The PDK used here is ASAP7 with modified .lib files: the timing, capacitance and power values were changed, while the .lef, .gds and wire RC files are unchanged. All results below are for the modified .lib, and differ from what the original PDK gives.

`config.mk`:
```
export PLATFORM = asap7
export DESIGN_NAME = sqrt_iter_ctrl
export DESIGN_NICKNAME = d
export VERILOG_FILES = /design/src/rtl/sqrt_iter_ctrl.sv
export SDC_FILE = /design/constraint.sdc
export NUM_CORES = 1
export LEC_CHECK = 0
export ABC_AREA = 1
export BC_NLDM_LIB_FILES = /design/modified/asap7sc7p5t_AO_RVT_FF_nldm_211120.lib /design/modified/asap7sc7p5t_INVBUF_RVT_FF_nldm_220122.lib /design/modified/asap7sc7p5t_OA_RVT_FF_nldm_211120.lib /design/modified/asap7sc7p5t_SIMPLE_RVT_FF_nldm_211120.lib /design/modified/asap7sc7p5t_SEQ_RVT_FF_nldm_220123.lib
export CORE_ASPECT_RATIO = 1.75
export CORE_UTILIZATION = 25
export CORNER = BC
export CTS_CLUSTER_DIAMETER = 15
export DETAILED_ROUTE_END_ITERATION = 12
export DONT_BUFFER_PORTS = 1
export SYNTH_ARGS = -nofsm -noshare
export SYNTH_HDL_FRONTEND = slang
export SYNTH_SLANG_ARGS = --single-unit
```
`constraint.sdc`:
```
# times in ps, capacitances in fF
create_clock -name clk -period 240 [get_ports clk]
set_input_delay 12 -clock clk [delete_from_list [all_inputs] [get_ports clk]]
set_output_delay 12 -clock clk [all_outputs]
set_load 1 [all_outputs]
```
`src/rtl/sqrt_iter_ctrl.sv`:
```
// sqrt_iter_ctrl -- iterative integer square root sequencer.
//
// The root is produced one bit per cycle by a single restoring root step,
// walking the radicand two bits at a time from the MSB pair down.
// There is one transaction in flight at a time.
// Accept-to-result latency is WIDTH cycles.
//
// Parameters:
//   WIDTH      root width in bits (>= 2); the radicand is 2*WIDTH bits.
//
// Ports:
//   clk        clock, rising edge
//   rst_n      asynchronous reset, active low
//   in_valid   radicand valid
//   in_ready   controller can accept a radicand
//   radicand   unsigned operand, sampled on the input handshake only
//   out_valid  result valid
//   out_ready  consumer accepts the result
//   dout       floor(sqrt(radicand)), held until the next result
//   remainder  radicand - dout*dout, held until the next result
//   busy       high while the root steps are running
//
// Build option:
//   SQRT_ITER_CTRL_BYPASS_EN  When defined, a result handshake and a new
//   input handshake can happen on the same edge. The new radicand then goes
//   straight from DONE to CALC without passing through IDLE. This adds a
//   combinational out_ready -> in_ready path.

// One restoring root step. The step shifts the next radicand bit pair into
// the partial remainder. It then tries to subtract (root<<2)|1.
module sqrt_iter_step #(
  parameter int WIDTH = 4
) (
  input  logic [WIDTH+1:0] rem,
  input  logic [WIDTH-1:0] root,
  input  logic [1:0]       pair,
  output logic [WIDTH+1:0] rem_nxt,
  output logic [WIDTH-1:0] root_nxt
);
  // The compare is done at full width so that no intermediate value is lost.
  logic [WIDTH+3:0] r, t;
  logic [WIDTH+1:0] diff_lo;
  logic             ge;

  assign r = {rem, pair};
  assign t = {2'b00, root, 2'b01};
  assign ge = (r >= t);
  // When ge is set, the true difference is at most 2*root+... and fits in
  // WIDTH+2 bits, so a low-part subtraction is exact.
  assign diff_lo  = r[WIDTH+1:0] - t[WIDTH+1:0];
  assign rem_nxt  = ge ? diff_lo : r[WIDTH+1:0];
  assign root_nxt = {root[WIDTH-2:0], ge};
endmodule

module sqrt_iter_ctrl #(
  parameter int WIDTH = 4
) (
  input  logic               clk,
  input  logic               rst_n,
  input  logic               in_valid,
  output logic               in_ready,
  input  logic [2*WIDTH-1:0] radicand,
  output logic               out_valid,
  input  logic               out_ready,
  output logic [WIDTH-1:0]   dout,
  output logic [WIDTH:0]     remainder,
  output logic               busy
);
  localparam int CW = (WIDTH > 2) ? $clog2(WIDTH) : 1;

  typedef enum logic [1:0] {IDLE, CALC, DONE} state_t;

  state_t             state;
  logic [CW-1:0]      cnt;
  logic [2*WIDTH-1:0] operand;
  logic [WIDTH-1:0]   root;
  logic [WIDTH+1:0]   rem;
  logic               in_ready_q;
  logic               out_valid_q;

  logic [WIDTH+1:0]   rem_nxt;
  logic [WIDTH-1:0]   root_nxt;
  logic               accept;

  // The operand is shifted left by two bits each step, so the current bit
  // pair is always the top two bits. This avoids a counter-indexed mux.
  sqrt_iter_step #(.WIDTH(WIDTH)) u_step (
    .rem      (rem),
    .root     (root),
    .pair     (operand[2*WIDTH-1:2*WIDTH-2]),
    .rem_nxt  (rem_nxt),
    .root_nxt (root_nxt)
  );

`ifdef SQRT_ITER_CTRL_BYPASS_EN
  // out_valid_q is high only in DONE, so this gives in_ready = out_ready there.
  assign in_ready = in_ready_q | (out_valid_q & out_ready);
`else
  assign in_ready = in_ready_q;
`endif
  assign out_valid = out_valid_q;
  assign accept    = in_valid & in_ready;

  always_ff @(posedge clk or negedge rst_n) begin
    if (!rst_n) begin
      state       <= IDLE;
      cnt         <= '0;
      operand     <= '0;
      root        <= '0;
      rem         <= '0;
      dout        <= '0;
      remainder   <= '0;
      in_ready_q  <= 1'b1;
      out_valid_q <= 1'b0;
      busy        <= 1'b0;
    end else begin
      case (state)
        IDLE: ;
        CALC: begin
          operand <= {operand[2*WIDTH-3:0], 2'b00};
          root    <= root_nxt;
          rem     <= rem_nxt;
          if (cnt == '0) begin
            dout        <= root_nxt;
            remainder   <= rem_nxt[WIDTH:0];
            out_valid_q <= 1'b1;
            busy        <= 1'b0;
            state       <= DONE;
          end else begin
            cnt <= cnt - 1'b1;
          end
        end
        DONE: begin
          if (out_ready) begin
            out_valid_q <= 1'b0;
            in_ready_q  <= 1'b1;
            state       <= IDLE;
          end
        end
        default: begin
          state       <= IDLE;
          in_ready_q  <= 1'b1;
          out_valid_q <= 1'b0;
          busy        <= 1'b0;
        end
      endcase

      // A load overrides whatever the case statement above decided. It can
      // fire from IDLE, and from DONE when the bypass build is enabled.
      if (accept) begin
        operand    <= radicand;
        root       <= '0;
        rem        <= '0;
        cnt        <= CW'(WIDTH - 1);
        in_ready_q <= 1'b0;
        busy       <= 1'b1;
        state      <= CALC;
      end
    end
  end
endmodule

```
`asap7_excerpts/config.mk`:
```
# Excerpt of asap7/config.mk
# A value set with ?= is a default, which the design's own settings replace.
export DONT_USE_CELLS          = *x1p*_ASAP7* *xp*_ASAP7*
export DONT_USE_CELLS          += SDF* ICG*
export IO_PLACER_H             ?= M4
export IO_PLACER_V             ?= M5
export PLACE_DENSITY ?= 0.60
export MIN_ROUTING_LAYER       ?= M2
export MIN_CLK_ROUTING_LAYER   ?= M4
export MAX_ROUTING_LAYER       ?= M7
```
`asap7_excerpts/tech.lef`:
```
# Excerpt of asap7/lef/asap7_tech_1x_201209.lef
LAYER M1
  TYPE ROUTING ;
  DIRECTION VERTICAL ;
  PITCH 0.036 ;
  WIDTH 0.018 ;
END M1
LAYER M2
  TYPE ROUTING ;
  DIRECTION HORIZONTAL ;
  WIDTH 0.018 ;
  PITCH 0.045 0.036 ;
END M2
LAYER M3
  TYPE ROUTING ;
  DIRECTION VERTICAL ;
  PITCH 0.036 ;
  WIDTH 0.018 ;
END M3
LAYER M4
  TYPE ROUTING ;
  DIRECTION HORIZONTAL ;
  PITCH 0.048 ;
  WIDTH 0.024 ;
END M4
LAYER M5
  TYPE ROUTING ;
  DIRECTION VERTICAL ;
  PITCH 0.048 ;
  WIDTH 0.024 ;
END M5
LAYER M6
  TYPE ROUTING ;
  DIRECTION HORIZONTAL ;
  PITCH 0.064 ;
  WIDTH 0.032 ;
END M6
LAYER M7
  TYPE ROUTING ;
  DIRECTION VERTICAL ;
  PITCH 0.064 ;
  WIDTH 0.032 ;
  TYPE ROUTING ;
  DIRECTION VERTICAL ;
END M7
# Excerpt of asap7/lef/asap7sc7p5t_28_R_1x_220121a.lef
SITE asap7sc7p5t
  CLASS CORE ;
  SIZE 0.054 BY 0.270 ;
END asap7sc7p5t
```
`asap7_excerpts/setRC.tcl`:
```
# Excerpt of asap7/setRC.tcl
# kohm/um and fF/um, for estimates until the routed wires are extracted.
set_layer_rc -layer M2 -resistance 4.62311E-02 -capacitance 1.84542E-01
set_layer_rc -layer M3 -resistance 3.63251E-02 -capacitance 1.53955E-01
set_layer_rc -layer M4 -resistance 2.03083E-02 -capacitance 1.89434E-01
set_layer_rc -layer M5 -resistance 1.93005E-02 -capacitance 1.71593E-01
set_layer_rc -layer M6 -resistance 1.18619E-02 -capacitance 1.76146E-01
set_layer_rc -layer M7 -resistance 1.25311E-02 -capacitance 1.47030E-01
set_wire_rc -signal -resistance 3.23151E-02 -capacitance 1.73323E-01
set_wire_rc -clock -resistance 5.13971E-02 -capacitance 1.44549E-01
```
`asap7_excerpts/modified/cells.lib`:
```
/* modified .lib (not the original values) */
/* An excerpt, not the whole library; the values are the modified ones that the flow read. Cells:
   for some kinds of gate, the type with the most total area after synthesis of the first run. Some
   cells of the worst setup path after synthesis of the first run are included. Delay tables are
   given for some arcs of that path, cut to the rows and columns near its slews and loads. Of an
   arc's conditions, only those that set its delay on the path are kept. The other tables are
   samples, cut to their first index points. Units and nominal conditions, the same in each file,
   are given once. Everything else is left out. */
/* /design/modified/asap7sc7p5t_AO_RVT_FF_nldm_211120.lib (modified) */
library (asap7sc7p5t_AO_RVT_FF_nldm_211120) {
  delay_model : table_lookup;
  capacitive_load_unit (1,ff);
  leakage_power_unit : "1pW";
  time_unit : "1ps";
  voltage_unit : "1V";
  nom_voltage : 0.77;
  lu_table_template (delay_template_7x7_x1) {
    variable_1 : input_net_transition;
    variable_2 : total_output_net_capacitance;
  }
  power_lut_template (power_template_7x7_x1) {
    variable_1 : input_transition_time;
    variable_2 : total_output_net_capacitance;
  }
  cell (AO21x1_ASAP7_75t_R) {
    area : 0.08748;
    leakage_power () {
      value : 72.9934;
    }
    pin (Y) {
      direction : output;
      function : "(A1 * A2) + (B)";
      max_capacitance : 46.08;
      timing () {
        related_pin : "A1";
        timing_sense : positive_unate;
        timing_type : combinational;
        cell_rise (delay_template_7x7_x1) {
          index_1 ("5, 10, 20");
          index_2 ("0.72, 1.44, 2.88");
          values ( \
            "9.96746, 11.8062, 15.0998", \
            "10.6772, 12.519, 15.8081", \
            "11.8522, 13.7277, 17.0519" \
          );
        }
      }
      internal_power () {
        related_pin : "B";
        when : "(!A1 * !A2)";
        rise_power (power_template_7x7_x1) {
          index_1 ("5, 10");
          index_2 ("0.72, 1.44");
          values ( \
            "0.114598, 0.119989", \
            "0.109095, 0.113532" \
          );
        }
      }
    }
    pin (A1) {
      direction : input;
      capacitance : 0.589008;
    }
    pin (A2) {
      direction : input;
      capacitance : 0.602464;
    }
    pin (B) {
      direction : input;
      capacitance : 0.60274;
    }
  }
}
/* /design/modified/asap7sc7p5t_INVBUF_RVT_FF_nldm_220122.lib (modified) */
library (asap7sc7p5t_INVBUF_RVT_FF_nldm_211120) {
  lu_table_template (delay_template_7x7_x1) {
    variable_1 : input_net_transition;
    variable_2 : total_output_net_capacitance;
  }
  cell (BUFx6f_ASAP7_75t_R) {
    area : 0.1458;
    leakage_power () {
      value : 357.474;
    }
    pin (Y) {
      direction : output;
      function : "A";
      max_capacitance : 184.32;
      timing () {
        related_pin : "A";
        timing_sense : positive_unate;
        timing_type : combinational;
        cell_rise (delay_template_7x7_x1) {
          index_1 ("5, 10, 20");
          index_2 ("2.88, 5.76");
          values ( \
            "14.7571, 16.9994", \
            "16.8369, 19.0678", \
            "20.1833, 22.4401" \
          );
        }
      }
    }
    pin (A) {
      direction : input;
      capacitance : 1.89309;
    }
  }
  cell (INVx1_ASAP7_75t_R) {
    area : 0.04374;
    leakage_power () {
      value : 41.7487;
    }
    pin (Y) {
      direction : output;
      function : "!A";
      max_capacitance : 46.08;
      timing () {
        related_pin : "A";
        timing_sense : negative_unate;
        timing_type : combinational;
        cell_fall (delay_template_7x7_x1) {
          index_1 ("20, 40, 80");
          index_2 ("1.44, 2.88, 5.76");
          values ( \
            "11.7858, 16.6563, 24.6491", \
            "15.0994, 21.6854, 31.6099", \
            "19.169, 27.8644, 41.3272" \
          );
        }
      }
    }
    pin (A) {
      direction : input;
      capacitance : 0.895668;
    }
  }
}
/* /design/modified/asap7sc7p5t_OA_RVT_FF_nldm_211120.lib (modified) */
library (asap7sc7p5t_OA_RVT_FF_nldm_211120) {
  lu_table_template (delay_template_7x7_x1) {
    variable_1 : input_net_transition;
    variable_2 : total_output_net_capacitance;
  }
  power_lut_template (power_template_7x7_x1) {
    variable_1 : input_transition_time;
    variable_2 : total_output_net_capacitance;
  }
  cell (OAI21x1_ASAP7_75t_R) {
    area : 0.11664;
    leakage_power () {
      value : 130.036;
    }
    pin (Y) {
      direction : output;
      function : "(!A1 * !A2) + (!B)";
      max_capacitance : 46.08;
      timing () {
        related_pin : "A1";
        timing_sense : negative_unate;
        timing_type : combinational;
        cell_rise (delay_template_7x7_x1) {
          index_1 ("10, 20, 40");
          index_2 ("0.72, 1.44");
          values ( \
            "7.21232, 8.70217", \
            "9.1971, 11.0399", \
            "11.896, 14.2929" \
          );
        }
      }
      internal_power () {
        related_pin : "B";
        when : "(!A1 * A2)";
        rise_power (power_template_7x7_x1) {
          index_1 ("5, 10, 20");
          index_2 ("0.72, 1.44");
          values ( \
            "0.439364, 0.44786", \
            "0.429186, 0.434312", \
            "0.429308, 0.433198" \
          );
        }
      }
    }
    pin (A1) {
      direction : input;
      capacitance : 1.17725;
    }
    pin (A2) {
      direction : input;
      capacitance : 1.02497;
    }
    pin (B) {
      direction : input;
      capacitance : 1.30995;
    }
  }
}
/* /design/modified/asap7sc7p5t_SIMPLE_RVT_FF_nldm_211120.lib (modified) */
library (asap7sc7p5t_SIMPLE_RVT_FF_nldm_250407) {
  lu_table_template (delay_template_7x7) {
    variable_1 : input_net_transition;
    variable_2 : total_output_net_capacitance;
  }
  cell (AND2x2_ASAP7_75t_R) {
    area : 0.08748;
    cell_leakage_power : 93.2173;
    leakage_power () {
      value : 93.2173;
    }
    pin (Y) {
      direction : output;
      function : "(A * B)";
      max_capacitance : 92.16;
      timing () {
        related_pin : "A";
        timing_sense : positive_unate;
        timing_type : combinational;
        cell_rise (delay_template_7x7) {
          index_1 ("5, 10, 20");
          index_2 ("1.44, 2.88, 5.76");
          values ( \
            "16.1258, 18.887, 23.6501", \
            "17.2021, 19.9607, 24.7176", \
            "19.1231, 21.8963, 26.6672" \
          );
        }
      }
    }
    pin (A) {
      direction : input;
      capacitance : 0.757806;
    }
    pin (B) {
      direction : input;
      capacitance : 0.773195;
    }
  }
  cell (FAx1_ASAP7_75t_R) {
    area : 0.20412;
    cell_leakage_power : 175.97;
    leakage_power () {
      value : 175.97;
    }
    pin (CON) {
      direction : output;
      function : "(!A * !B) + (!A * !CI) + (!B * !CI)";
      max_capacitance : 46.08;
      timing () {
        related_pin : "B";
        timing_sense : negative_unate;
        timing_type : combinational;
        when : "(!A * CI)";
        cell_rise (delay_template_7x7) {
          index_1 ("40, 80");
          index_2 ("1.44, 2.88, 5.76");
          values ( \
            "32.5864, 41.4301, 58.1482", \
            "42.1362, 53.5167, 72.435" \
          );
        }
      }
    }
    pin (SN) {
      direction : output;
      function : "(A * B * !CI) + (A * !B * CI) + (!A * B * CI) + (!A * !B * !CI)";
      max_capacitance : 46.08;
    }
    pin (A) {
      direction : input;
      capacitance : 1.90025;
    }
    pin (B) {
      direction : input;
      capacitance : 2.08504;
    }
    pin (CI) {
      direction : input;
      capacitance : 1.5357;
    }
  }
  cell (NAND2x1_ASAP7_75t_R) {
    area : 0.08748;
    cell_leakage_power : 49.6555;
    leakage_power () {
      value : 49.6555;
    }
    pin (Y) {
      direction : output;
      function : "(!A) + (!B)";
      max_capacitance : 46.08;
      timing () {
        related_pin : "A";
        timing_sense : negative_unate;
        timing_type : combinational;
        cell_rise (delay_template_7x7) {
          index_1 ("5, 10");
          index_2 ("0.72, 1.44, 2.88");
          values ( \
            "11.8651, 14.9285, 20.8834", \
            "14.3728, 17.4545, 23.45" \
          );
        }
      }
    }
    pin (A) {
      direction : input;
      capacitance : 1.00345;
    }
    pin (B) {
      direction : input;
      capacitance : 1.00491;
    }
  }
  cell (NOR2x1_ASAP7_75t_R) {
    area : 0.08748;
    cell_leakage_power : 41.7443;
    leakage_power () {
      value : 41.7443;
    }
    pin (Y) {
      direction : output;
      function : "(!A * !B)";
      max_capacitance : 46.08;
      timing () {
        related_pin : "B";
        timing_sense : negative_unate;
        timing_type : combinational;
        cell_fall (delay_template_7x7) {
          index_1 ("5, 10, 20");
          index_2 ("0.72, 1.44, 2.88");
          values ( \
            "6.62928, 8.72618, 12.7201", \
            "8.1578, 10.4332, 14.4661", \
            "10.1318, 13.1405, 17.9518" \
          );
        }
      }
    }
    pin (A) {
      direction : input;
      capacitance : 1.26375;
    }
    pin (B) {
      direction : input;
      capacitance : 1.28086;
    }
  }
  cell (OR2x2_ASAP7_75t_R) {
    area : 0.08748;
    cell_leakage_power : 127.091;
    leakage_power () {
      value : 127.091;
    }
    pin (Y) {
      direction : output;
      function : "(A) + (B)";
      max_capacitance : 92.16;
      timing () {
        related_pin : "A";
        timing_sense : positive_unate;
        timing_type : combinational;
        cell_rise (delay_template_7x7) {
          index_1 ("5, 10");
          index_2 ("1.44, 2.88");
          values ( \
            "15.4264, 17.9701", \
            "17.112, 19.6491" \
          );
        }
      }
    }
    pin (A) {
      direction : input;
      capacitance : 0.614307;
    }
    pin (B) {
      direction : input;
      capacitance : 0.612085;
    }
  }
  cell (TIEHIx1_ASAP7_75t_R) {
    area : 0.04374;
    cell_leakage_power : 1.05511;
    leakage_power () {
      value : 1.05511;
    }
    pin (H) {
      direction : output;
      function : "1";
    }
  }
  cell (XOR2x2_ASAP7_75t_R) {
    area : 0.16038;
    cell_leakage_power : 137.216;
    leakage_power () {
      value : 137.216;
    }
    pin (Y) {
      direction : output;
      function : "(A * !B) + (!A * B)";
      max_capacitance : 92.16;
      timing () {
        related_pin : "A";
        timing_sense : non_unate;
        timing_type : combinational;
        cell_rise (delay_template_7x7) {
          index_1 ("5, 10, 20");
          index_2 ("1.44, 2.88");
          values ( \
            "18.3073, 20.3562", \
            "19.4702, 21.5224", \
            "21.4927, 23.5466" \
          );
        }
      }
    }
    pin (A) {
      direction : input;
      capacitance : 1.16512;
    }
    pin (B) {
      direction : input;
      capacitance : 1.26564;
    }
  }
}
/* /design/modified/asap7sc7p5t_SEQ_RVT_FF_nldm_220123.lib (modified) */
library (asap7sc7p5t_SEQ_RVT_FF_nldm_220123) {
  lu_table_template (delay_template_7x7) {
    variable_1 : input_net_transition;
    variable_2 : total_output_net_capacitance;
  }
  power_lut_template (passive_power_template_7x1) {
    variable_1 : input_transition_time;
  }
  cell (DFFASRHQNx1_ASAP7_75t_R) {
    area : 0.37908;
    leakage_power () {
      value : 148.723;
    }
    pin (QN) {
      direction : output;
      function : "IQN";
      max_capacitance : 46.08;
      timing () {
        related_pin : "CLK";
        timing_sense : non_unate;
        timing_type : rising_edge;
        cell_rise (delay_template_7x7) {
          index_1 ("5, 10");
          index_2 ("2.88, 5.76");
          values ( \
            "56.9556, 68.8596", \
            "58.8351, 70.7366" \
          );
        }
      }
    }
    pin (CLK) {
      direction : input;
      capacitance : 0.483026;
      internal_power () {
        when : "(!D * !RESETN * !SETN * !QN)";
        rise_power (passive_power_template_7x1) {
          index_1 ("5, 10");
          values ( \
            "0.230805, 0.227465" \
          );
        }
      }
    }
    pin (D) {
      direction : input;
      capacitance : 0.598492;
    }
    pin (RESETN) {
      direction : input;
      capacitance : 0.770793;
    }
    pin (SETN) {
      direction : input;
      capacitance : 1.11788;
    }
    ff (IQN,IQNN) {
      clear : "!SETN";
      clocked_on : "CLK";
      next_state : "!D";
      preset : "!RESETN";
    }
  }
}
```
(results with the modified .lib)
After elaboration in Yosys (flattened, before gate mapping)

Index checks and enable logic that the tools add are counted.

Reductions and logical operators: 11
$add $sub $neg: 2
Muxes and demuxes: 23
Bitwise gates (word level): 2
$lt $le $gt $ge: 1
Equal/unequal tests: 10

Operators with widths:

| cell                                                 | count |
|---|---|
| 2-to-1 mux 6 bit                                     | 3 |
| 2-to-1 mux 8 bit                                     | 2 |
| 2-to-1 mux 2 bit                                     | 6 |
| greater-or-equal comparator 8 x 6 -> 1 bit           | 1 |
| 2-to-1 mux 4 bit                                     | 2 |
| != test 2 bit (second input constant)                | 4 |
| AND reduction 2 bit                                  | 4 |
| 2-to-1 mux 1 bit                                     | 6 |
| != test 3 bit (second input constant)                | 2 |
| one-hot mux 2 bit (3 select lines)                   | 1 |
| AND reduction 3 bit                                  | 2 |
| subtractor 6 bit                                     | 1 |
| zero test 2 bit                                      | 2 |
| != test 2 x 1 -> 1 bit (second input constant)       | 2 |
| one-hot mux 1 bit (2 select lines)                   | 2 |
| OR reduction 2 bit                                   | 2 |
| one-hot mux 1 bit (3 select lines)                   | 1 |
| equality test 2 x 1 -> 1 bit (second input constant) | 1 |
| equality test 2 bit (second input constant)          | 1 |
| nonzero test 2 bit                                   | 1 |
| subtractor 2 x 1 -> 2 bit (second input constant)    | 1 |
| AND 1 bit                                            | 1 |
| inverter 1 bit                                       | 1 |

Bits in registers: 34
Input bits: 12
Word-level logic and storage cells: 59

Depth between registers and ports, before layout

Gate-level depths: netlist of the first run.

Depth after elaboration: 4
Depth in mapped cells: 8

By module

A second synthesis of the first run with hierarchy kept.

Cell total of the unflattened synthesis: 240
Area total of the unflattened synthesis: 32.105 sq um

By module, submodules not included:

| module         | sequential area each (sq um) | area an instance (sq um) | times used | cells an instance |
|---|---|---|---|---|
| sqrt_iter_ctrl | 12.889                       | 24.830                   | 1          | 172 |
| sqrt_iter_step | 0.000                        | 7.275                    | 1          | 68 |

Least setup slack after synthesis of the first run

No wires, ideal clock.

Kind: register -> register
From: register rem[0]
To: register rem[5]
Path buffers: 0
Arrival: 200.5 ps
Clock period less this slack: 218.7 ps
Stages on the path, launching flop included: 8
Setup slack: 21.3 ps
Path through: DFFASRHQNx1 > INVx1 > FAx1 > NOR2x1 > OAI21x1 > XOR2x2 > NOR2x1 > OAI21x1

Word-level cells in the longest chain between the ends: 4
Elaborated cells on any way between the ends: 5
Classes of those cells: add/sub (1); order compare (1); mux (3)

Ends and longest elaborated chain:

| item                                                                                  | RTL line | source |
|---|---|---|
| start: declaration                                                                    | 77       | `logic [WIDTH+1:0] rem;` |
| start signal: assignment                                                              | 122      | `rem <= rem_nxt;` |
| greater-or-equal comparator 8 x 6 -> 1 bit / subtractor 6 bit (equally long branches) | 47, 50   |  |
| 2-to-1 mux 6 bit *                                                                    | 51       | `assign rem_nxt = ge ? diff_lo : r[WIDTH+1:0];` |
| 2-to-1 mux 6 bit *                                                                    | 117      | `case (state)` |
| 2-to-1 mux 6 bit *                                                                    | 150      | `if (accept) begin` |

Every way passes the cells marked *; elsewhere a longest branch is shown, timed or not. The select of a mux whose other input is x is not followed.
A chain may end at the register's enable or synchronous reset.

Final worst setup path of the first run

From: register in_ready_q (netlist: in_ready)
To: register operand[7]

Word-level cells in the longest chain between the ends: 2
Elaborated cells on any way between the ends: 3
Classes of those cells: mux (1); bitwise (1); reduce/logical (1)

Ends and longest elaborated chain:

| item                                                          | RTL line | source |
|---|---|---|
| start: declaration                                            | 78       | `logic in_ready_q;` |
| start signal: assignment                                      | 113      | `in_ready_q <= 1'b1;` |
| start signal: assignment                                      | 136      | `in_ready_q <= 1'b1;` |
| start signal: assignment                                      | 142      | `in_ready_q <= 1'b1;` |
| AND 1 bit *                                                   | 102      | `assign accept = in_valid & in_ready;` |
| 2-to-1 mux 8 bit / nonzero test 2 bit (equally long branches) | n/a      |  |
| end signal: assignment                                        | 120      | `operand <= {operand[2*WIDTH-3:0], 2'b00};` |
| end signal: assignment                                        | 151      | `operand <= radicand;` |
| end: declaration                                              | 75       | `logic [2*WIDTH-1:0] operand;` |

Every way passes the cells marked *; elsewhere a longest branch is shown, timed or not.

Cells and area after synthesis of the first run, for the excerpt's cell types

Instances and area:

| cell                          | count | area (sq um) |
|---|---|---|
| DFFASRHQNx1                   | 34    | 12.889 |
| OAI21x1                       | 25    | 2.916 |
| AO21x1                        | 18    | 1.575 |
| INVx1                         | 36    | 1.575 |
| NOR2x1                        | 10    | 0.875 |
| XOR2x2                        | 5     | 0.802 |
| NAND2x1                       | 6     | 0.525 |
| AND2x2                        | 4     | 0.350 |
| BUFx6f                        | 2     | 0.292 |
| FAx1                          | 1     | 0.204 |
| OR2x2                         | 2     | 0.175 |
| TIEHIx1                       | 1     | 0.044 |
| types not in the excerpt (17) | 43    | 5.278 |
| all cells                     | 187   | 27.498 |

Cell delays on the worst setup path before layout of the first run

No wires, ideal clock.

Kind: register -> register
Launch clock arrival: 0.0 ps

Arc by arc:

| cell        | pins    | transitions | input slew (ps) | load (fF) | cell delay (ps) | arrival at the output (ps) |
|---|---|---|---|---|---|---|
| DFFASRHQNx1 | CLK->QN | rise->rise  | 0.0             | 4.48      | 61.7            | 61.7 |
| INVx1       | A->Y    | rise->fall  | 45.0            | 5.42      | 31.6            | 93.3 |
| FAx1        | B->CON  | fall->rise  | 40.7            | 1.99      | 36.2            | 129.5 |
| NOR2x1      | A->Y    | rise->fall  | 48.1            | 2.33      | 24.3            | 153.8 |
| OAI21x1     | A1->Y   | fall->rise  | 28.0            | 1.07      | 11.3            | 165.1 |
| XOR2x2      | A->Y    | rise->rise  | 13.5            | 1.28      | 20.0            | 185.0 |
| NOR2x1      | B->Y    | rise->fall  | 6.7             | 1.02      | 8.1             | 193.1 |
| OAI21x1     | A2->Y   | fall->rise  | 14.9            | 0.60      | 7.4             | 200.5 |

Arrival: 200.5 ps
Required time: 221.7 ps
Setup slack: 21.3 ps

(results with the modified .lib)
==> metrics.md, run 1 <==
| Metric | Value |
|---|---|
| Status | `completed` |
| Cell family with the largest share of critical-path delay | `flip-flops` |
| Chip height | `15.9 um` |
| Post-DRT Antenna Nets | `0` |
| FFs w/ async S/R, synth | `1.00` |
| Final Setup Violations | `0` |
| Cells after Synth | `187` |
| IO Pins | `24` |
| Vias per std cell | `5.19` |
| Setup TNS | `0 ps` |
| Layout net count | `287` |
| Hold Startpoint | `in_valid` |
| R2R Path Start | `in_ready$_DFFE_PN1P_` |
| Final hold violation count | `0` |
| Hold Path Class | `input port to flip-flop` |
| Starting density of the core | `0.253` |
| Slowest CP cell | `DFFASRHQNx1` |
| Register area share after synthesis | `0.469` |
| Mapped Area | `27.5 sq um` |
| Clock power share | `0.118` |
| Startpoint Class | `flip-flop` |
| Latest clock arrival within the worst-skew pair | `58 ps` |
| Data arrival time of the worst path | `267 ps` |
| TritonRoute pass-1 iters | `4` |
| Max incr delay on CP | `70 ps` |
| M2 wire length | `179 um` |
| Final Skew | `3.32 ps` |
| # placed instances | `324` |
| WHS | `6.45 ps` |
| First-pass GRT wire length | `927 um` |
| Pwr per Cell Area | `36400 mW/mm^2` |
| Required time worst endpoint | `281 ps` |
| Max Root-Sink Buffers | `2` |
| Cts repair resizes | `0` |
| GRT Residual Overflow | `0` |
| Clock Pin Slew Worst Setup and Hold Paths | `20 ps` |
| WP buf/inv | `3` |
| DIE AREA | `158 sq um` |
| P_int | `660 uW` |
| DRC viols | `0` |
| Post-synth top flop | `DFFASRHQNx1` |
| Clk sinks | `34` |
| Final worst path period need | `226 ps` |
| Max Slew Vio Count | `0` |
| Die X | `9.93 um` |
| Vias in the first global route | `1953` |
| Actual slew at the worst max-slew pin | `147 ps` |
| CP Capture Type | `flip-flop` |
| Most frequent cells in the layout | `BUFx2, INVx1, DFFASRHQNx1, TIEHIx1, OAI21x1` |
| Wire length on M4 | `26 um` |
| Rows | `51` |
| Post-Route WL | `559 um` |
| DR vias | `1958` |
| Synth top area cells | `DFFASRHQNx1, OAI21x1, AO21x1` |
| Yosys top cell area share | `0.469` |
| Largest net degree at the start of global routing | `34` |
| Combinational share of power | `0.634` |
| Fmax | `4430 MHz` |
| H-tree depth | `2` |
| CTS tree | `built` |
| Global placer's final weighted congestion | `0.501` |
| Final period utilization | `0.940` |
| Layout cell share with drive strength beyond 1 | `0.298` |
| Sw power | `657 uW` |
| Max-capacitance violation count | `0` |
| Post-synth top area cell | `DFFASRHQNx1` |
| Root buf cell | `BUFx4` |
| RSZ-0062 raised after global routing | `false` |
| Post-DP HPWL | `412 um` |
| Tot Pwr | `1320 uW` |
| Net Sw Frac | `0.499` |
| Setup crit start | `in_ready$_DFFE_PN1P_` |
| CTS Buf Count | `5` |
| Mapped Avg Cell Area | `0.147 sq um` |
| M3 WL | `326 um` |
| Core Box Area | `109 sq um` |
| Drt first-iter violations | `27` |
| Wire per inst | `1.48 um` |
| Overall routing resource usage | `0.0472` |
| Reg power frac | `0.248` |
| Post-synthesis register bit count | `34` |
| Cell breakdown of the critical path | `INVx4 -> NAND2x2 -> AND2x2 -> BUFx3 -> AO22x1 -> AO21x1 -> BUFx2` |
| Ant diodes | `0` |
| Synth warn | `1` |
| I/O Buffers | `0` |
| Most common cell after layout, fill and taps aside | `BUFx2` |
| Unique masters post-synth | `29` |
| Critical path class | `flip-flop to flip-flop` |
| Final Non-Filler Cells | `377` |
| Static Leak | `0.0157 uW` |
| CP Max Fanout | `11` |
| Peak supply drop | `6.30 mV` |
| Area growth, synth to finish | `31.5%` |
| Worst rel slew slack | `0.540` |
[stage by stage]
stage,setup WS [ps],util,instance area [sq um]
finish,14.3,0.333,36.2
global placement,21.5,0.295,32.0
detailed placement,18.2,0.295,32.0
floorplan,21.3,-,28.9
CTS,7.66,0.333,36.2
global route,6.42,0.333,36.2
[worst register-to-register path: cells and delay by family (launching register included)]
family / cells / stage delay (ps)
buffers and inverters: 3 / 56
AOI/OAI and AO/OA: 2 / 30
and+or+nand+nor: 2 / 54
DFF: 1 / 70
[per-layer routing]
metal	GRT usage	vias to the layer above	share of wire
M5	0.0213	0	0.047
M6	0	0	0
M2	0.0802	1094	0.32
M3	0.114	82	0.58
M1	-	752	-
M4	0.0114	30	0.047
M7	0	-	0
[path summary, 6_finish.rpt]
| kind | to | slack [ps] | depth (start not counted) |
|---|---|---|---|
| min in group asynchronous | in_ready$_DFFE_PN1P_ | 11 | 5 |
| worst max-delay path | operand[7]$_DFFE_PN0P_ | 14 | 7 |
| worst max register to register | operand[7]$_DFFE_PN0P_ | 14 | 7 |
| max in group asynchronous | cnt[0]$_DFFE_PN0P_ | 162 | 5 |
| worst min-delay path | operand[1]$_DFFE_PN0P_ | 6 | 4 |
| worst min register to register | remainder[2]$_DFFE_PN0P_ | 51 | 2 |
[timing repair]
action,in CTS,in global routing
endpoints found under the setup margin,0,1
setup buffers,0,1
hold endpoints to repair,50,0
hold buffers,45,0
[synth_stat cells (2+ instances only)]
cell type	count
AOI211x1	2
AND3x1	3
XOR2x2	5
AOI22x1	3
OR2x2	2
AO22x1	11
AO21x1	18
DFFASRHQNx1	34
AOI21x1	4
AO32x1	2
AND2x2	4
INVx1	36
OAI22x1	4
NOR2x1	10
NAND2x1	6
INVx2	2
BUFx3	2
BUFx6f	2
INVx4	2
OAI21x1	25
XNOR2x2	2
[sequential cells by signal, summed over array words and instances, names as in the netlist]
register   count
busy           1
cnt            2
dout           4
in_ready       1
operand        8
out_valid      1
rem            6
remainder      5
root           4
state          2
[layout make-up]
cell class	count	area, sq um
Clock buffer	8	0.889
Fill cell	515	72.4
Inverter	40	1.87
Multi-Input combinational cell	107	12.2
Sequential cell	34	12.9
Tap cell	102	2.97
Tie cell	34	1.49
Timing Repair Buffer	52	3.89
[power groups by stage]
stage / combinational, uW / clock (uW) / sequential (uW)
floorplan: 693 / 0 / 332
global placement: 783 / 0 / 331
detailed placement: 785 / 0 / 332
CTS: 845 / 159 / 328
global route: 883 / 164 / 334
finish: 834 / 156 / 327
[cells by family (layout without fill, tap and decap cells)]
kind of cell	Yosys count	after routing	share of synthesized area
compound gates	72	72	0.304
xor+xnor	7	7	0.0408
fa+ha+maj	1	1	0.00742
buf+inv	45	100	0.0875
flops	34	34	0.469
other cells	1	34	0.00159
simple gates	27	27	0.0901
No activity file was read; power rests on OpenSTA's default activity.
==> run 2: changes to the inputs <==
--- a/config.mk
+++ b/config.mk
@@ -13,6 +13,9 @@
 export CTS_CLUSTER_DIAMETER = 15
 export DETAILED_ROUTE_END_ITERATION = 12
 export DONT_BUFFER_PORTS = 1
+export SLEW_MARGIN = 20
 export SYNTH_ARGS = -nofsm -noshare
 export SYNTH_HDL_FRONTEND = slang
+export SYNTH_HIERARCHICAL = 1
+export SYNTH_MINIMUM_KEEP_SIZE = 0
 export SYNTH_SLANG_ARGS = --single-unit
(results with the modified .lib)
==> metrics.md, run 2 <==
| Metric | Value |
|---|---|
| Layout net count | `340` |
| Area growth, synth to finish | `27.3%` |
| Critical path class | `flip-flop to flip-flop` |
| Layout cell share with drive strength beyond 1 | `0.296` |
| Final worst path period need | `225 ps` |
| Mapped Avg Cell Area | `0.134 sq um` |
| Setup TNS | `0 ps` |
| Max incr delay on CP | `53 ps` |
| Final design utilization | `0.323` |
| Most frequent cells in the layout | `INVx1, BUFx2, OAI21x1` |
| GRT Residual Overflow | `0` |
| Cell breakdown of the critical path | `INVx1 -> NOR2x1 -> FAx1 -> INVx1 -> NOR2x1 -> OAI21x1 -> XNOR2x2 -> AOI21x1 -> INVx1 -> OAI21x1` |
| Post-Route WL | `631 um` |
| Root buf cell | `BUFx4` |
| Core Box Area | `127 sq um` |
| Status | `completed` |
| Starting density of the core | `0.253` |
| M2 wire length | `200 um` |
| Chip height | `17.0 um` |
| Crit-path most repeated cell | `INVx1` |
| Cell family with the largest share of critical-path delay | `flip-flops` |
| Post-synthesis register bit count | `34` |
| Net Sw Frac | `0.540` |
| CTS tree | `built` |
| Clk sinks | `34` |
| Wire per inst | `1.44 um` |
| Post-DRT Antenna Nets | `0` |
| Clock Pin Slew Worst Setup and Hold Paths | `23 ps` |
| Wire length on M4 | `21 um` |
| Register area share after synthesis | `0.401` |
| DRC viols | `0` |
| Final Skew | `3.31 ps` |
| Fmax | `4440 MHz` |
| Reg power frac | `0.190` |
| Required time worst endpoint | `283 ps` |
| Post-DP HPWL | `457 um` |
| TritonRoute pass-1 iters | `2` |
| Data arrival time of the worst path | `268 ps` |
| Combinational share of power | `0.699` |
| Final Non-Filler Cells | `438` |
| # placed instances | `383` |
| First-pass GRT wire length | `1040 um` |
| Mapped Area | `32.1 sq um` |
| CTS Buf Count | `5` |
| Peak supply drop | `7.67 mV` |
| Pwr per Cell Area | `35600 mW/mm^2` |
| RSZ-0062 raised after global routing | `false` |
| Most common cell after layout, fill and taps aside | `INVx1` |
| Rows | `55` |
| Max reg flops | `8` |
| Yosys top cell area share | `0.401` |
| Final hold violation count | `0` |
| Static Leak | `0.0193 uW` |
| Hold Path Class | `input port to flip-flop` |
| Top Registers | `operand: 8 flops, rem: 6 flops, remainder: 5 flops` |
| Overall routing resource usage | `0.0462` |
| P_int | `669 uW` |
| Post-synth top flop | `DFFASRHQNx1` |
| Post-synth top cells | `INVx1, OAI21x1, DFFASRHQNx1` |
| Latest clock arrival within the worst-skew pair | `59 ps` |
| Cells after Synth | `240` |
| Sw power | `786 uW` |
| Drt first-iter violations | `14` |
| Slowest CP cell | `DFFASRHQNx1` |
| Synth warn | `33` |
| DR vias | `2228` |
| Unique masters post-synth | `27` |
| DIE AREA | `180 sq um` |
| Synth top area cells | `DFFASRHQNx1, OAI21x1, INVx1` |
| Final period utilization | `0.938` |
| Worst setup margin | `14.8 ps` |
| Max Root-Sink Buffers | `2` |
| Startpoint Class | `flip-flop` |
| Global placer's final weighted congestion | `0.498` |
| I/O Buffers | `0` |
| Post-synth top area cell | `DFFASRHQNx1` |
| Most frequent cell after synthesis | `INVx1` |
| Final Setup Violations | `0` |
| Worst rel slew slack | `0.572` |
| Fillers | `601` |
| Max Slew Vio Count | `0` |
| M3 WL | `372 um` |
| Clock power share | `0.111` |
| Biggest register | `operand` |
| IO Pins | `24` |
| FFs w/ async S/R, synth | `1.00` |
| Vias per std cell | `5.09` |
| Vias in the first global route | `2222` |
| CP Capture Type | `flip-flop` |
| H-tree depth | `2` |
| Largest net degree at the start of global routing | `34` |
| Actual slew at the worst max-slew pin | `137 ps` |
| Cts repair resizes | `0` |
| CP Max Fanout | `3` |
| Dpl ws | `20.0 ps` |
| Max-capacitance violation count | `0` |
| Die X | `10.6 um` |
| WP buf/inv | `3` |
| Ant diodes | `0` |
-- run 2: cell types whose count changed after synthesis, sizes merged, moves of 7 or more --
cell / change
INV: +21
OAI21: +16
NAND2: +15
AO22: -9
AOI21: +9
BUF: +7
OA21: +7
-- run 2: worst register-to-register path, delay by kind of cell, from the launching register on --
kind	cells	stage delay, ps
flip-flops	1	53
AO/OA/AOI/OAI	3	23
buffers and inverters	3	42
adder cells (fa/ha/maj)	1	34
AND/OR/NAND/NOR	2	37
XOR/XNOR	1	20
-- run 2: final timing paths --
| kind | from | endpoint | cells after the start | slack (ps) |
|---|---|---|---|---|
| worst min-delay path | out_ready | out_valid$_DFFE_PN0P_ | 6 | 3 |
| worst min register to register | out_valid$_DFFE_PN0P_ | out_valid$_DFFE_PN0P_ | 1 | 46 |
| min in group asynchronous | rst_n | in_ready$_DFFE_PN1P_ | 5 | 10 |
| worst max-delay path | operand[7]$_DFFE_PN0P_ | rem[5]$_DFFE_PN0P_ | 10 | 15 |
| worst max register to register | operand[7]$_DFFE_PN0P_ | rem[5]$_DFFE_PN0P_ | 10 | 15 |
| max in group asynchronous | rst_n | dout[3]$_DFFE_PN0P_ | 5 | 167 |
-- run 2: per-stage QoR --
stage                     hold slack [ps]  instance area (sq um)  power, uW
final                                2.84                   40.9       1460
after global routing                 3.02                   40.9       1520
after CTS                            1.00                   40.9       1460
after detailed placement            -8.37                   36.6       1210
after global placement              -8.27                   36.6       1210
after floorplan                     -19.7                   33.5       1150
-- run 2: layout make-up --
cell class | count | area, sq um | area share
multi-input cells | 132 | 15.0 | 0.368
flip-flops and latches | 34 | 12.9 | 0.315
repair buffers | 59 | 4.53 | 0.111
well taps | 110 | 3.21 | 0.0785
inverters | 61 | 2.83 | 0.0692
tie cells | 34 | 1.49 | 0.0364
clock buffers | 6 | 0.744 | 0.0182
clock inverters | 2 | 0.146 | 0.00357
-- run 2: timing repair --
action                                 in CTS  in global routing
hold buffers                               47                  0
endpoints found under the hold margin      59                  0
setup buffers                               0                  0
-- run 2: routing by layer --
layer / GRT usage / up-vias / part of all wire
M1: - / 886 / -
M2: 0.0779 / 1253 / 0.32
M3: 0.111 / 64 / 0.59
M4: 0.00795 / 25 / 0.033
M5: 0.0245 / 0 / 0.057
M6: 0 / 0 / 0
M7: 0 / - / 0
-- run 2: power by group through the flow --
| stage | registers (uW) | logic (uW) | clock network (uW) |
|---|---|---|---|
| floorplan | 282 | 867 | 0 |
| global placement | 280 | 927 | 0 |
| global route | 281 | 1070 | 171 |
| finish | 276 | 1020 | 162 |
| detailed placement | 281 | 932 | 0 |
| CTS | 277 | 1020 | 165 |
-- run 2: kinds of logic after synthesis --
logic type,Yosys count,share of synthesized area
AO/OA/AOI/OAI,90,0.327
buffers and inverters,73,0.129
AND/OR/NAND/NOR,35,0.104
flip-flops,34,0.401
XOR/XNOR,6,0.0304
adder cells (fa/ha/maj),1,0.00636
other,1,0.00136
==> run 3: changes to the inputs <==
--- a/config.mk
+++ b/config.mk
@@ -13,6 +13,7 @@
 export CTS_CLUSTER_DIAMETER = 15
 export DETAILED_ROUTE_END_ITERATION = 12
 export DONT_BUFFER_PORTS = 1
+export RECOVER_POWER = 100
 export SLEW_MARGIN = 20
 export SYNTH_ARGS = -nofsm -noshare
 export SYNTH_HDL_FRONTEND = slang
(results with the modified .lib)
==> metrics.md, run 3 (synthesis results as in run 2) <==
| Metric | Value |
|---|---|
| Status | `completed` |
| Clk sinks | `34` |
| Tot Pwr | `1440 uW` |
| Final design utilization | `0.321` |
| TritonRoute pass-1 iters | `2` |
| Setup Buffers After CTS | `0` |
| CP Capture Type | `flip-flop` |
| Global placer's final weighted congestion | `0.498` |
| Largest net degree at the start of global routing | `34` |
| Root buf cell | `BUFx4` |
| Pwr per Cell Area | `35500 mW/mm^2` |
| Latest clock arrival within the worst-skew pair | `59 ps` |
| Cell family with the largest share of critical-path delay | `buffers and inverters` |
| Drt first-iter violations | `26` |
| Ant diodes | `0` |
| Final worst path period need | `226 ps` |
| DIE AREA | `180 sq um` |
| CTS Buf Count | `5` |
| Max reg flops | `8` |
| Post-DP HPWL | `457 um` |
| Top Registers | `operand: 8 flops, rem: 6 flops, remainder: 5 flops` |
| Worst rel slew slack | `0.568` |
| Data arrival time of the worst path | `271 ps` |
| Actual slew at the worst max-slew pin | `138 ps` |
| I/O Buffers | `0` |
| Max-capacitance violation count | `0` |
| Most frequent cells in the layout | `INVx1, BUFx2, OAI21x1` |
| Critical path class | `flip-flop to flip-flop` |
| Hold Path Class | `input port to flip-flop` |
| RSZ-0062 raised after global routing | `false` |
| M3 WL | `373 um` |
| WP buf/inv | `4` |
| Biggest register | `operand` |
| Die X | `10.6 um` |
| Final Setup Violations | `0` |
| Rows | `55` |
| Post-Route WL | `630 um` |
| CP Max Fanout | `11` |
| CTS tree | `built` |
| DR vias | `2232` |
| Wire length on M4 | `18 um` |
| IO Pins | `24` |
| Dpl ws | `20.0 ps` |
| Cell breakdown of the critical path | `INVx4 -> NAND2x1 -> INVx2 -> AOI21x1 -> BUFx2 -> OAI21x1 -> BUFx2` |
| Max incr delay on CP | `70 ps` |
| Peak supply drop | `7.50 mV` |
| Core Box Area | `127 sq um` |
| DRC viols | `0` |
| M2 wire length | `202 um` |
| Wire per inst | `1.44 um` |
| Final Skew | `3.17 ps` |
| Max Slew Vio Count | `0` |
| Fmax | `4420 MHz` |
| Layout cell share with drive strength beyond 1 | `0.284` |
| Final hold violation count | `0` |
| Crit-path most repeated cell | `BUFx2` |
| Static Leak | `0.0191 uW` |
| Setup TNS | `0 ps` |
| Vias in the first global route | `2222` |
| Max Root-Sink Buffers | `2` |
| Vias per std cell | `5.10` |
| Area growth, synth to finish | `26.7%` |
| GRT Residual Overflow | `0` |
| Post-DRT Antenna Nets | `0` |
| Worst setup margin | `13.5 ps` |
| Chip height | `17.0 um` |
| Highest Signal Layer | `M5` |
| Final period utilization | `0.944` |
| Startpoint Class | `flip-flop` |
| Overall routing resource usage | `0.0462` |
| Slowest CP cell | `DFFASRHQNx1` |
| Layout net count | `340` |
| Clock Pin Slew Worst Setup and Hold Paths | `23 ps` |
| Starting density of the core | `0.253` |
| Required time worst endpoint | `284 ps` |
| First-pass GRT wire length | `1040 um` |
| Most common cell after layout, fill and taps aside | `INVx1` |
| H-tree depth | `2` |
| WHS | `2.95 ps` |
## run 3: final timing paths
| path | start | endpoint | cells past startpoint | slack, ps |
|---|---|---|---|---|
| worst min register to register | out_valid$_DFFE_PN0P_ | out_valid$_DFFE_PN0P_ | 1 | 45 |
| worst min-delay path | out_ready | out_valid$_DFFE_PN0P_ | 6 | 3 |
| min in group asynchronous | rst_n | in_ready$_DFFE_PN1P_ | 5 | 10 |
| max in group asynchronous | rst_n | dout[3]$_DFFE_PN0P_ | 5 | 165 |
| worst max register to register | in_ready$_DFFE_PN1P_ | operand[3]$_DFFE_PN0P_ | 7 | 14 |
| worst max-delay path | in_ready$_DFFE_PN1P_ | operand[3]$_DFFE_PN0P_ | 7 | 14 |
## run 3: per-layer routing
layer,global-route usage,vias to the layer above
M7,0,-
M5,0.0245,0
M4,0.00795,25
M6,0,0
M3,0.111,51
M1,-,886
M2,0.0779,1270
## run 3: where the power goes
part / switching, uW / leakage, uW / internal, uW
Combinational: 637 / 0.0152 / 371
Clock: 84.9 / 0.000959 / 76.5
Sequential: 55.8 / 0.00291 / 218
## run 3: through the flow
step | instances | area [sq um]
floorplan | 273 | 33.5
detailed placement | 383 | 36.6
CTS | 438 | 40.9
global placement | 383 | 36.6
global route | 438 | 40.7
finish | 438 | 40.7
## run 3: layout make-up
type                            count  area [sq um]
Fill cell                         604          86.0
Multi-Input combinational cell    132          14.8
Sequential cell                    34          12.9
Timing Repair Buffer               59          4.52
Tap cell                          110          3.21
Inverter                           61          2.83
Tie cell                           34          1.49
Clock buffer                        6         0.744
Clock inverter                      2         0.146
## run 3: what timing repair did
action,in CTS,in global routing
hold endpoints to repair,59,0
hold buffers,47,0
resized for setup,0,0
## run 3: worst reg2reg max path, stage delays in order (launching register included)
cell,delay (ps)
DFFASRHQNx1,70
INVx4,18
NAND2x1,31
INVx2,36
AOI21x1,10
BUFx2,20
OAI21x1,7
BUFx2,20
